### config.mk
export PLATFORM = asap7
export DESIGN_NAME = prog_clk_divider_flat
export DESIGN_NICKNAME = d
export VERILOG_FILES = /design/src/rtl/clk_div_pkg.sv /design/src/rtl/prog_clk_divider_if.sv /design/src/rtl/clk_div_chan.sv /design/src/rtl/prog_clk_divider.sv /design/src/flat_wrapper.sv
export SDC_FILE = /design/constraint.sdc
export NUM_CORES = 1
export LEC_CHECK = 0
export BUFFER_PORTS_ARGS = -buffer_cell BUFx2_ASAP7_75t_R
export CAP_MARGIN = 30
export CORE_ASPECT_RATIO = 0.75
export CORE_MARGIN = 2
export CORE_UTILIZATION = 50
export CORNER = BC
export CTS_CLUSTER_DIAMETER = 20
export CTS_CLUSTER_SIZE = 40
export DETAILED_ROUTE_END_ITERATION = 6
export GPL_ROUTABILITY_DRIVEN = 0
export PLACE_DENSITY = 0.65
export SLEW_MARGIN = 15
export SYNTH_ARGS = -nofsm -noshare
export SYNTH_HDL_FRONTEND = slang
export SYNTH_HIERARCHICAL = 1
export SYNTH_MINIMUM_KEEP_SIZE = 0
export SYNTH_SLANG_ARGS = --single-unit
### constraint.sdc
# times in ps, capacitances in fF
create_clock -name i_clk -period 1250 [get_ports i_clk]
set_input_delay 62.5 -clock i_clk [delete_from_list [all_inputs] [get_ports i_clk]]
set_output_delay 62.5 -clock i_clk [all_outputs]
set_load 0.5 [all_outputs]
### src/rtl/clk_div_pkg.sv
// clk_div_pkg: reset constants and ratio/high-time clamp helpers shared by prog_clk_divider
package clk_div_pkg;
  localparam int RST_DIV = 2;
  localparam int RST_HIGH = 1;
  function automatic int unsigned clamp_div(int unsigned div);
    return div < 2 ? 2 : div;
  endfunction
  function automatic int unsigned clamp_high(int unsigned high, int unsigned div);
    return high < 1 ? 1 : high >= div ? div - 1 : high;
  endfunction
endpackage

### src/rtl/prog_clk_divider_if.sv
// prog_clk_divider_if: valid/ready config port of prog_clk_divider
interface prog_clk_divider_if #(parameter int CH = 4, parameter int CW = 16);
  localparam int CHW = $clog2(CH);
  logic i_cfg_valid;
  logic o_cfg_ready;
  logic [CHW-1:0] i_cfg_ch;
  logic [CW-1:0] i_cfg_div;
  logic [CW-1:0] i_cfg_high;
  modport master(output i_cfg_valid, i_cfg_ch, i_cfg_div, i_cfg_high, input o_cfg_ready);
  modport slave(input i_cfg_valid, i_cfg_ch, i_cfg_div, i_cfg_high, output o_cfg_ready);
endinterface

### src/rtl/clk_div_chan.sv
// clk_div_chan: one divider channel with shadowed ratio; DUTY_CFG_EN takes high time from the config port
module clk_div_chan
  import clk_div_pkg::*;
#(parameter int CW = 16) (
  input  logic          i_clk,
  input  logic          rst_n,
  input  logic          i_en,
  input  logic          i_we,
  input  logic [CW-1:0] i_div,
  input  logic [CW-1:0] i_high,
  output logic          o_clk,
  output logic          o_tick,
  output logic          o_pend
);
  logic [CW-1:0] r, h, r_s, h_s, cnt, r_n, h_n, cnt_n, div_c, high_c;
  logic wrap, apply;
  always_comb begin
    div_c = CW'(clamp_div(32'(i_div)));
`ifdef DUTY_CFG_EN
    high_c = CW'(clamp_high(32'(i_high), 32'(div_c)));
`else
    high_c = div_c >> 1;
`endif
    wrap = cnt == r - 1'b1;
    apply = o_pend && (!i_en || wrap);
    r_n = apply ? r_s : r;
    h_n = apply ? h_s : h;
    cnt_n = (!i_en || wrap) ? '0 : cnt + 1'b1;
  end
`ifndef DUTY_CFG_EN
  logic unused_high;
  assign unused_high = ^i_high;
`endif
  // outputs are registered from next-state so they line up with cnt in the same cycle
  always_ff @(posedge i_clk or negedge rst_n)
    if (!rst_n) begin
      r <= CW'(RST_DIV);
      h <= CW'(RST_HIGH);
      r_s <= CW'(RST_DIV);
      h_s <= CW'(RST_HIGH);
      cnt <= '0;
      o_pend <= 1'b0;
      o_clk <= 1'b0;
      o_tick <= 1'b0;
    end else begin
      cnt <= cnt_n;
      r <= r_n;
      h <= h_n;
      o_clk <= i_en && cnt_n >= r_n - h_n;
      o_tick <= i_en && cnt_n == r_n - 1'b1;
      o_pend <= i_we || (o_pend && !apply);
      if (i_we) begin
        r_s <= div_c;
        h_s <= high_c;
      end
    end
endmodule

### src/rtl/prog_clk_divider.sv
// prog_clk_divider: CH-channel runtime-programmable divider; DUTY_CFG_EN enables programmable high time
module prog_clk_divider #(
  parameter int CH = 4,
  parameter int CW = 16
) (
  input  logic             i_clk,
  input  logic             rst_n,
  input  logic [CH-1:0]    i_en,
  prog_clk_divider_if.slave cfg,
  output logic [CH-1:0]    o_clk,
  output logic [CH-1:0]    o_tick,
  output logic [CH-1:0]    o_pend
);
  localparam int CHW = $clog2(CH);
  logic ch_ok;
  logic [CH-1:0] we;
  assign ch_ok = int'(cfg.i_cfg_ch) < CH;
  assign cfg.o_cfg_ready = !ch_ok || !o_pend[cfg.i_cfg_ch];
  for (genvar g = 0; g < CH; g++) begin : g_ch
    assign we[g] = cfg.i_cfg_valid && cfg.o_cfg_ready && cfg.i_cfg_ch == CHW'(g);
    clk_div_chan #(.CW(CW)) u_chan (
      .i_clk(i_clk),
      .rst_n(rst_n),
      .i_en(i_en[g]),
      .i_we(we[g]),
      .i_div(cfg.i_cfg_div),
      .i_high(cfg.i_cfg_high),
      .o_clk(o_clk[g]),
      .o_tick(o_tick[g]),
      .o_pend(o_pend[g])
    );
  end
endmodule

### src/flat_wrapper.sv
// flat-port wrapper written by rule: the top's interface ports become plain ports
module prog_clk_divider_flat 
#(
  parameter int CH = 4,
  parameter int CW = 16
)
  (i_clk, rst_n, i_en, o_clk, o_tick, o_pend, cfg_i_cfg_valid, cfg_i_cfg_ch, cfg_i_cfg_div, cfg_i_cfg_high, cfg_o_cfg_ready);
  prog_clk_divider_if #(.CH(CH), .CW(CW)) cfg_i ();
  input  logic i_clk;
  input  logic rst_n;
  input  logic [CH-1:0] i_en;
  output logic [CH-1:0] o_clk;
  output logic [CH-1:0] o_tick;
  output logic [CH-1:0] o_pend;
  input wire logic [$bits(cfg_i.i_cfg_valid)-1:0] cfg_i_cfg_valid;
  input wire logic [$bits(cfg_i.i_cfg_ch)-1:0] cfg_i_cfg_ch;
  input wire logic [$bits(cfg_i.i_cfg_div)-1:0] cfg_i_cfg_div;
  input wire logic [$bits(cfg_i.i_cfg_high)-1:0] cfg_i_cfg_high;
  output wire logic [$bits(cfg_i.o_cfg_ready)-1:0] cfg_o_cfg_ready;
  assign cfg_i.i_cfg_valid = cfg_i_cfg_valid;
  assign cfg_i.i_cfg_ch = cfg_i_cfg_ch;
  assign cfg_i.i_cfg_div = cfg_i_cfg_div;
  assign cfg_i.i_cfg_high = cfg_i_cfg_high;
  assign cfg_o_cfg_ready = cfg_i.o_cfg_ready;
  prog_clk_divider #(.CH(CH), .CW(CW)) u_core (.i_clk(i_clk), .rst_n(rst_n), .i_en(i_en), .cfg(cfg_i), .o_clk(o_clk), .o_tick(o_tick), .o_pend(o_pend));
endmodule
; ---- Word level (Yosys, flattened, before mapping)
; Cells that the tools add are included.
[totals]
elab_cells = 119
output_inout_bits = 13
input_bits = 41
register_bits = 328
[op_classes]
n_mux = 15
order_cmp = 6
eq_ne = 11
n_reduce_logical = 39
n_addsub = 16
[op_table]
columns = operator, count
row1 = two-way mux 16 bit, 13
row2 = equality test 16 bit, 8
row3 = "subtractor 16 x 1 -> 16 bit, second input constant", 8
row4 = "adder 16 x 1 -> 16 bit, second input constant", 4
row5 = >= comparator 16 bit, 4
row6 = subtractor 16 bit, 4
row7 = logical AND 1 bit, 21
row8 = "< comparator 16 x 2 -> 1 bit, second input constant", 1
row9 = logical NOT 1 bit, 9
row10 = logical OR 1 bit, 8
row11 = "equality test 2 bit, second input constant", 2
row12 = "< comparator 2 x 3 -> 1 bit, second input constant", 1
row13 = binary-select mux 1 bit (select 2 bit), 1
row14 = "equality test 2 x 1 -> 1 bit, second input constant", 1
row15 = logical NOT 2 bit, 1
row16 = two-way mux 1 bit, 1

; ---- Logic depth before layout (Yosys ltp)
; Gate-level depths: netlist of run 1.
[depth]
word_depth = 8
depth_mapped = 25
depth_no_buf = 21

; ---- Cells and area by module
; The synthesis of run 1 kept the hierarchy.
[by_module_without_submodules]
columns = module, seq_area_each_um2, cells_per_inst, n_inst, area_per_inst_um2
row1 = clk_div_chan, 25.398, 699, 4, 89.857
row2 = prog_clk_divider, 0.000, 14, 1, 1.196

; ---- Worst setup path after synthesis of run 1
; OpenSTA, ideal clock, no wires.
[synth_timing]
kind = register to register
startpoint = register u_core.g_ch[0].u_chan.r[1]
endpoint = register u_core.g_ch[0].u_chan.o_clk
stages_incl_launch_ff = 22
n_path_buf = 3
t_arrival_ps = 570.3
required_time_ps = 1245.1
setup_slack_ps = 674.8
synth_period_minus_slack_ps = 575.2
setup_ps = 4.9
path_cell_list = DFFASRHQNx1 BUFx6f AND5x2 AND4x1 XNOR2x2 OR4x1 OR4x1 BUFx2 OA21x2 BUFx2 OR3x1 OA21x2 FAx1 OA33x2 OA211x2 AO22x1 MAJx2 MAJx2 OA211x2 OA211x2 OA21x2 AO31x2
[synth_between]
elab_chain_len = 8
word_cells_on_any_way = 10
cone_classes = 2 x add/sub / 1 x order compare / 1 x eq/ne / 3 x mux / 3 x reduce/logical
[synth_rtl]
columns = element, line
row1 = start: declaration, clk_div_chan.sv:15  ; logic [CW-1:0] r, h, r_s, h_s, cnt, r_n, h_n, cnt_n, div_c, high_c;
row2 = start signal: assignment, clk_div_chan.sv:37  ; r <= CW'(RST_DIV);
row3 = start signal: assignment, clk_div_chan.sv:47  ; r <= r_n;
row4 = subtractor 16 x 1 -> 16 bit, clk_div_chan.sv:24  ; wrap = cnt == r - 1'b1;
row5 = equality test 16 bit, clk_div_chan.sv:24
row6 = logical OR 1 bit, "clk_div_chan.sv:25, clk_div_chan.sv:28"
row7 = logical AND 1 bit, clk_div_chan.sv:25  ; apply = o_pend && (!i_en || wrap);
row8 = two-way mux 16 bit (on tied branches), "clk_div_chan.sv:26, clk_div_chan.sv:27"
row9 = subtractor 16 bit, clk_div_chan.sv:49  ; o_clk <= i_en && cnt_n >= r_n - h_n;
row10 = >= comparator 16 bit (*), clk_div_chan.sv:49
row11 = logical AND 1 bit (*), clk_div_chan.sv:49
row12 = end signal: assignment, clk_div_chan.sv:49
row13 = end: declaration, clk_div_chan.sv:11  ; output logic o_clk,
; Mark *: on every way between the ends. The rest lies on a longest branch, timed or not.
; A chain may end at the register's enable or synchronous reset.

; ---- Worst setup path after layout of run 1
[layout_timing]
startpoint = register u_core.g_ch[1].u_chan.r[1]
endpoint = register u_core.g_ch[1].u_chan.o_clk
[layout_between]
elab_chain_len = 8
word_cells_on_any_way = 10
cone_classes = 2 x add/sub / 1 x order compare / 1 x eq/ne / 3 x mux / 3 x reduce/logical
[layout_rtl]
columns = element, line
row1 = start: declaration, clk_div_chan.sv:15
row2 = start signal: assignment, clk_div_chan.sv:37
row3 = start signal: assignment, clk_div_chan.sv:47
row4 = subtractor 16 x 1 -> 16 bit, clk_div_chan.sv:24
row5 = equality test 16 bit, clk_div_chan.sv:24
row6 = logical OR 1 bit, clk_div_chan.sv:25
row7 = logical AND 1 bit, clk_div_chan.sv:25
row8 = two-way mux 16 bit (*), clk_div_chan.sv:26  ; r_n = apply ? r_s : r;
row9 = named net u_core.g_ch[1].u_chan.r_n[1], clk_div_chan.sv:15
row10 = subtractor 16 bit (*), clk_div_chan.sv:49
row11 = >= comparator 16 bit (*), clk_div_chan.sv:49
row12 = logical AND 1 bit (*), clk_div_chan.sv:49
row13 = end signal: assignment, clk_div_chan.sv:49
row14 = end: declaration, clk_div_chan.sv:11
; The timed path passes the listed nets; every way through them passes the cells marked *.

==> impl_metrics.tcl, run 1 <==
set metrics [dict create \
    drv_slew 0 \
    ys.flop_type "DFFASRHQNx1" \
    status "completed" \
    wl_per_cell_um 2.54 \
    area_growth_pct 3.82 \
    rsz0062_at_grt "no" \
    clock_path_buffers 3 \
    synth_area_leader_cell "DFFASRHQNx1" \
    syn_area_per_cell_um2 0.128 \
    tritoncts "done" \
    synth_seq_area_share_pct 28.2 \
    cts_setup_buffers 0 \
    synth_cell_types 52 \
    yosysMostFrequentCell "INVx1" \
    grt_use_total_pct 9.84 \
    die_width_um 35.0 \
    cts.sinks 268 \
    vias_per_cell 8.40 \
    start_util_pct 50.8 \
    setup_ws_ps 534 \
    synth.top_cell.area_share_pct 28.2 \
    post-route-period-util_pct 57.3 \
    path_class "reg -> reg" \
    drive_above_1_share_pct 35.5 \
    synthTopCellsByCount "284 x INVx1, 268 x DFFASRHQNx1, 257 x AO21x1" \
    ir_drop_v 0.00222 \
    final_nets 3046 \
    syn_area_um2 361 \
    root_buffer "BUFx8" \
    min_path_type "in -> async" \
    maxCapViolCount 0 \
    cp.required_ps 1317 \
    clock_skew_ps 14.3 \
    start_kind "register" \
    diodes 0 \
    cts_max_level 1 \
    fmax_mhz 1400 \
    end_kind "register" \
    grt_max_degree 58 \
    ctsResizeCount 0 \
    grt_pass1_wl_mm 12.5 \
    dp_hpwl_mm 6.20 \
    total_leakage_power_uw 0.218 \
    cp_max_fo 44 \
    tns_ps 0 \
    drtIter0Drc 728 \
    ys_warn_count 37 \
    synth-seq-cells 268 \
    clk_latency_ps 73 \
    hold_viol_final 0 \
    finalPower_uw 2030 \
    ys_top_cells_by_area "DFFASRHQNx1 28%, XNOR2x2 7.3%, AO21x1 6.2%" \
    rows 85 \
    tightest_slew_ps 194 \
    dr.pass1.iters 4 \
    max_slew_margin_pct 39.5 \
    period_minus_slack_ps 716 \
    die_y_um 27.3 \
    cts_buffers 10 \
    drc 0 \
    setup_viol 0 \
    async_flop_share_pct 100 \
    grt.overflow.total 0 \
    pwr_density_cell_nw_per_um2 5430 \
    place_ws_ps 558 \
    wirelength_mm 8.16 \
    dieArea_um2 954 \
    port_buffers 37 \
    dr_total_vias 27000 \
    design.core.area_um2 710 \
    netlist_instances 2810 \
    ios 54 \
    arrival_ps 783 \
    clk_pin_slew_ps 37 \
    post-route-util_pct 52.7 \
    grt_pass1_vias 23500 \
    ant_nets 0 \
]
[per-stage QoR]
stage	instance area, um2	cells	hold WS [ps]
final	374	3214	6.24
after global routing	374	3214	1.06
after CTS	374	3213	2.31
after detailed placement	371	3200	40.4
after global placement	370	3198	40.0
after floorplan	372	3074	36.7
[power breakdown]
part	switching, uW	total, uW	internal (uW)
combinational	652	1400	750
sequential	95.8	452	356
clock	109	180	71.2
[logic make-up (layout without fill, tap and decap cells)]
group | count (synthesis) | count (layout) | share of synthesized area [%]
AOI/OAI and AO/OA | 795 | 795 | 24.6
xor gates and xnor gates | 276 | 276 | 12.3
adders and majority gates | 64 | 64 | 2.41
buffers and inverters | 457 | 384 | 7.34
DFF | 268 | 268 | 28.2
other | 4 | 268 | 0.0485
and+or+nand+nor | 946 | 946 | 25.2
[placed cells by master, fill, tap and decap left out, drive strengths merged, types with 8 or more instances in the layout]
master and instances:
BUF 62, DFFASRHQN 268, XNOR2 168, OR5 24
AO31 8, OAI21 76, AND5 32, AOI21 40
TIEHI 268, XOR2 108, AO22 20, AO222 8
NOR2 109, OA31 8, INV 321, AO21 270
AND2 180, AOI22 8, OR4 53, NAND2 125
OA211 169, OR2 76, NOR3 16, AO32 12
OA22 8, AND3 121, AO221 20, MAJ 60
NAND3 20, AND4 50, OR3 140, OA21 124
[worst max-delay path, stage by stage, from the launching register on]
cell and delay [ps]:
DFFASRHQNx1 71, AND5x2 48, AND4x1 32, XNOR2x2 27, OR4x1 25, OR4x1 84
OAI21x1 29, BUFx3 46, AO21x1 32, INVx1 16, FAx1 59, OA33x2 36
OA211x2 27, AO22x1 22, MAJx2 23, MAJx2 20, OA211x2 22, OA211x2 22
OA21x2 19, AO31x2 15
[timing repair]
item                                    CTS  global route
endpoints found under the setup margin    0             0
endpoints found under the hold margin    20             6
hold buffers                              1             1
[state kept, by name, indices dropped and copies added, names as in the netlist]
name and flops:
u_core/g_ch.u_chan/o_clk 4, u_core/g_ch.u_chan/r_s 64, u_core/g_ch.u_chan/o_pend 4, u_core/g_ch.u_chan/r 64, u_core/g_ch.u_chan/o_tick 4, u_core/g_ch.u_chan/h 64, u_core/g_ch.u_chan/cnt 64
[area by class of cell]
| class | count | area (um2) |
|---|---|---|
| tie cells | 268 | 11.7 |
| multi-input cells | 2081 | 232 |
| clock buffers | 11 | 3.09 |
| fillers | 3787 | 336 |
| clock inverters | 1 | 0.321 |
| inverters | 321 | 14.6 |
| flip-flops and latches | 268 | 102 |
| well taps | 213 | 6.21 |
| repair buffers | 51 | 4.43 |
[path summary, 6_finish.rpt]
check	cells after the start	end	from	slack, ps
hold reg to reg	1	u_core/g_ch[1].u_chan/h[15]	u_core/g_ch[1].u_chan/h[15]	40
max in group asynchronous	5	u_core/g_ch[3].u_chan/r_s[1]	rst_n	1049
min in group i_clk	3	u_core/g_ch[2].u_chan/r_s[0]	cfg_i_cfg_div[0]	15
setup / recovery	19	u_core/g_ch[1].u_chan/o_clk	u_core/g_ch[1].u_chan/r[1]	534
hold / removal	3	u_core/g_ch[1].u_chan/cnt[1]	rst_n	6
setup reg to reg	19	u_core/g_ch[1].u_chan/o_clk	u_core/g_ch[1].u_chan/r[1]	534
[routing by layer]
layer  track usage, %  vias up  wire, um
M1                  -     9944         -
M2               26.7    15300      3510
M3               18.5     1665      3700
M4               1.82       73       838
M5              0.888        0       104
M6                  0        0         0
M7            0.00589        -         0
No activity file was read; power rests on OpenSTA's default activity.
==> inputs of run 2 (changes only) <==
clock period = 710 ps   (was 1250 ps; I/O delays follow)
==> run 2 against run 1 <==
Maximum frequency is 11% higher. Sequential share of layout area down 0.083 points. Clock-buffer cell count up 1.
==> impl_metrics.tcl, run 2 (synthesis results as in run 1) <==
set metrics [dict create \
    status "completed" \
    path_class "reg -> reg" \
    dr_total_vias 27300 \
    rows 85 \
    drv_slew 0 \
    ir_drop_v 0.00334 \
    m4_length_um 764 \
    cp.required_ps 761 \
    finalPower_uw 3590 \
    cts_max_level 1 \
    cp_max_fo 44 \
    grt_max_degree 79 \
    dp_hpwl_mm 6.26 \
    final_common_cell "INVx1" \
    grt_pass1_wl_mm 12.5 \
    drive_above_1_share_pct 35.9 \
    die_y_um 27.3 \
    crit_path_start "u_core/g_ch[2].u_chan/r[2]" \
    grt_use_total_pct 9.90 \
    diodes 0 \
    maxCapViolCount 0 \
    critPathSlowestCell "DFFASRHQNx1" \
    tns_ps 0 \
    final_nets 3064 \
    drc 0 \
    port_buffers 37 \
    holdCritStartpoint "cfg_i_cfg_div[8]" \
    dp_cells 3204 \
    grt.overflow.total 0 \
    pwr_density_cell_nw_per_um2 9550 \
    rsz0062_at_grt "no" \
    total_leakage_power_uw 0.219 \
    wirelength_mm 8.21 \
    hold_viol_final 0 \
    arrival_ps 695 \
    ios 54 \
    crit_chain "AND5x2 > AND4x1 > XNOR2x2 > OR4x1 > OR4x1 > OAI21x1 > BUFx6f > AO21x1 > INVx1 > FAx1 > AO211x2 > AOI22x1 > AO221x1 > OA211x2 > AOI211x1 > XNOR2x2 > AO221x1 > AND5x1 > MAJx2 > AO31x2" \
    fmax_mhz 1550 \
    dr.pass1.iters 4 \
    final_area_um2 376 \
    clock_skew_ps 8.43 \
    cts_setup_buffers 0 \
    area_growth_pct 4.14 \
    critPathMaxStageDelay_ps 68 \
    start_kind "register" \
    min_path_type "in -> reg" \
    reg2reg_depth 20 \
    post-route-period-util_pct 90.6 \
    clk_pin_slew_ps 25 \
    vias_per_cell 8.45 \
    tightest_slew_ps 217 \
    endpoint "u_core/g_ch[2].u_chan/o_clk" \
    clk_latency_ps 66 \
    fin_cells 3233 \
    clock_path_buffers 3 \
    ant_nets 0 \
    design.core.area_um2 710 \
    cts_buffers 10 \
    mostFrequentLayoutCells "284 x INVx1, 268 x DFFASRHQNx1, 268 x TIEHIx1" \
    dieArea_um2 954 \
    tritoncts "done" \
    period_minus_slack_ps 643 \
    rr_startpoint "u_core/g_ch[2].u_chan/r[2]" \
    drtIter0Drc 864 \
    m3_length_mm 3.70 \
    start_util_pct 50.8 \
    fillers 3795 \
    grt_pass1_vias 23300 \
    root_buffer "BUFx8" \
    dpl_cell_area_um2 371 \
    max_slew_margin_pct 32.1 \
    ff2ff_setup_slack_ps 67 \
    r2r-end "u_core/g_ch[2].u_chan/o_clk" \
    end_kind "register" \
    die_width_um 35.0 \
    wirelength_m2_mm 3.65 \
    setup_viol 0 \
    cts.sinks 268 \
    wl_per_cell_um 2.54 \
]
-- run 2: changes by cell type in the layout (fill, tap and decap cells not counted) --
| cell | previous run | this run |
|---|---|---|
| BUFx3 | 10 | 13 |
| BUFx6f | 1 | 4 |
| BUFx16f | 10 | 8 |
| BUFx2 | 38 | 53 |
-- run 2: routing by layer --
metal  share of wire [%]  vias to the layer above  track usage (%)
M7                     0                        -                0
M6                     0                        0                0
M5                   1.2                        0            0.838
M4                   9.3                       79             1.29
M3                    45                     1680             18.2
M2                    44                    15600             27.9
M1                     -                     9980                -
-- run 2: metrics by stage --
stage                     worst slack [ps]  hold slack, ps  utilization, %
after floorplan                        135            9.71               -
after global placement                85.8            35.3            52.2
after detailed placement              82.7            31.8            52.2
after CTS                             82.7           0.256            52.9
after global routing                  60.2           0.321            52.9
final                                 66.7            4.02            52.9
-- run 2: worst min-delay path by stage --
stage | end | slack, ps | cells after the start
after global placement | u_core/g_ch[1].u_chan/cnt[2] | 35 | 1
after detailed placement | u_core/g_ch[1].u_chan/cnt[2] | 32 | 1
after floorplan | u_core/g_ch[0].u_chan/h[0] | 10 | 0
after global routing | u_core/g_ch[1].u_chan/r_s[6] | 0.3 | 3
final | u_core/g_ch[0].u_chan/r_s[8] | 4 | 3
after CTS | u_core/g_ch[0].u_chan/r_s[7] | 0.3 | 3
-- run 2: critical path, delay by kind of cell, from the launching register on --
kind	cells	cell delay, ps
flip-flops	1	68
AND/OR/NAND/NOR	5	188
buffers and inverters	2	36
adder cells (fa/ha/maj)	2	48
XOR/XNOR	2	54
AO/OA/AOI/OAI	9	199
-- run 2: cell type report --
cell class | count | area (um2) | area share, %
tie | 268 | 11.7 | 3.12
clock inverter | 1 | 0.321 | 0.0854
multi-input combinational | 2081 | 232 | 61.9
clock buffer | 12 | 3.16 | 0.842
inverter | 321 | 14.6 | 3.90
timing repair buffer | 69 | 5.51 | 1.47
sequential | 268 | 102 | 27.1
tap | 213 | 6.21 | 1.65
-- run 2: repair_timing --
| action | CTS | global route |
|---|---|---|
| resized for setup | 0 | 0 |
| setup endpoints to repair | 0 | 0 |
| hold endpoints to repair | 92 | 2 |
| hold buffers | 14 | 2 |
-- run 2: report_power, final --
part / switching, uW / internal (uW) / leakage, uW
registers: 170 / 626 / 0.0307
logic: 1150 / 1320 / 0.185
clock network: 191 / 127 / 0.00325
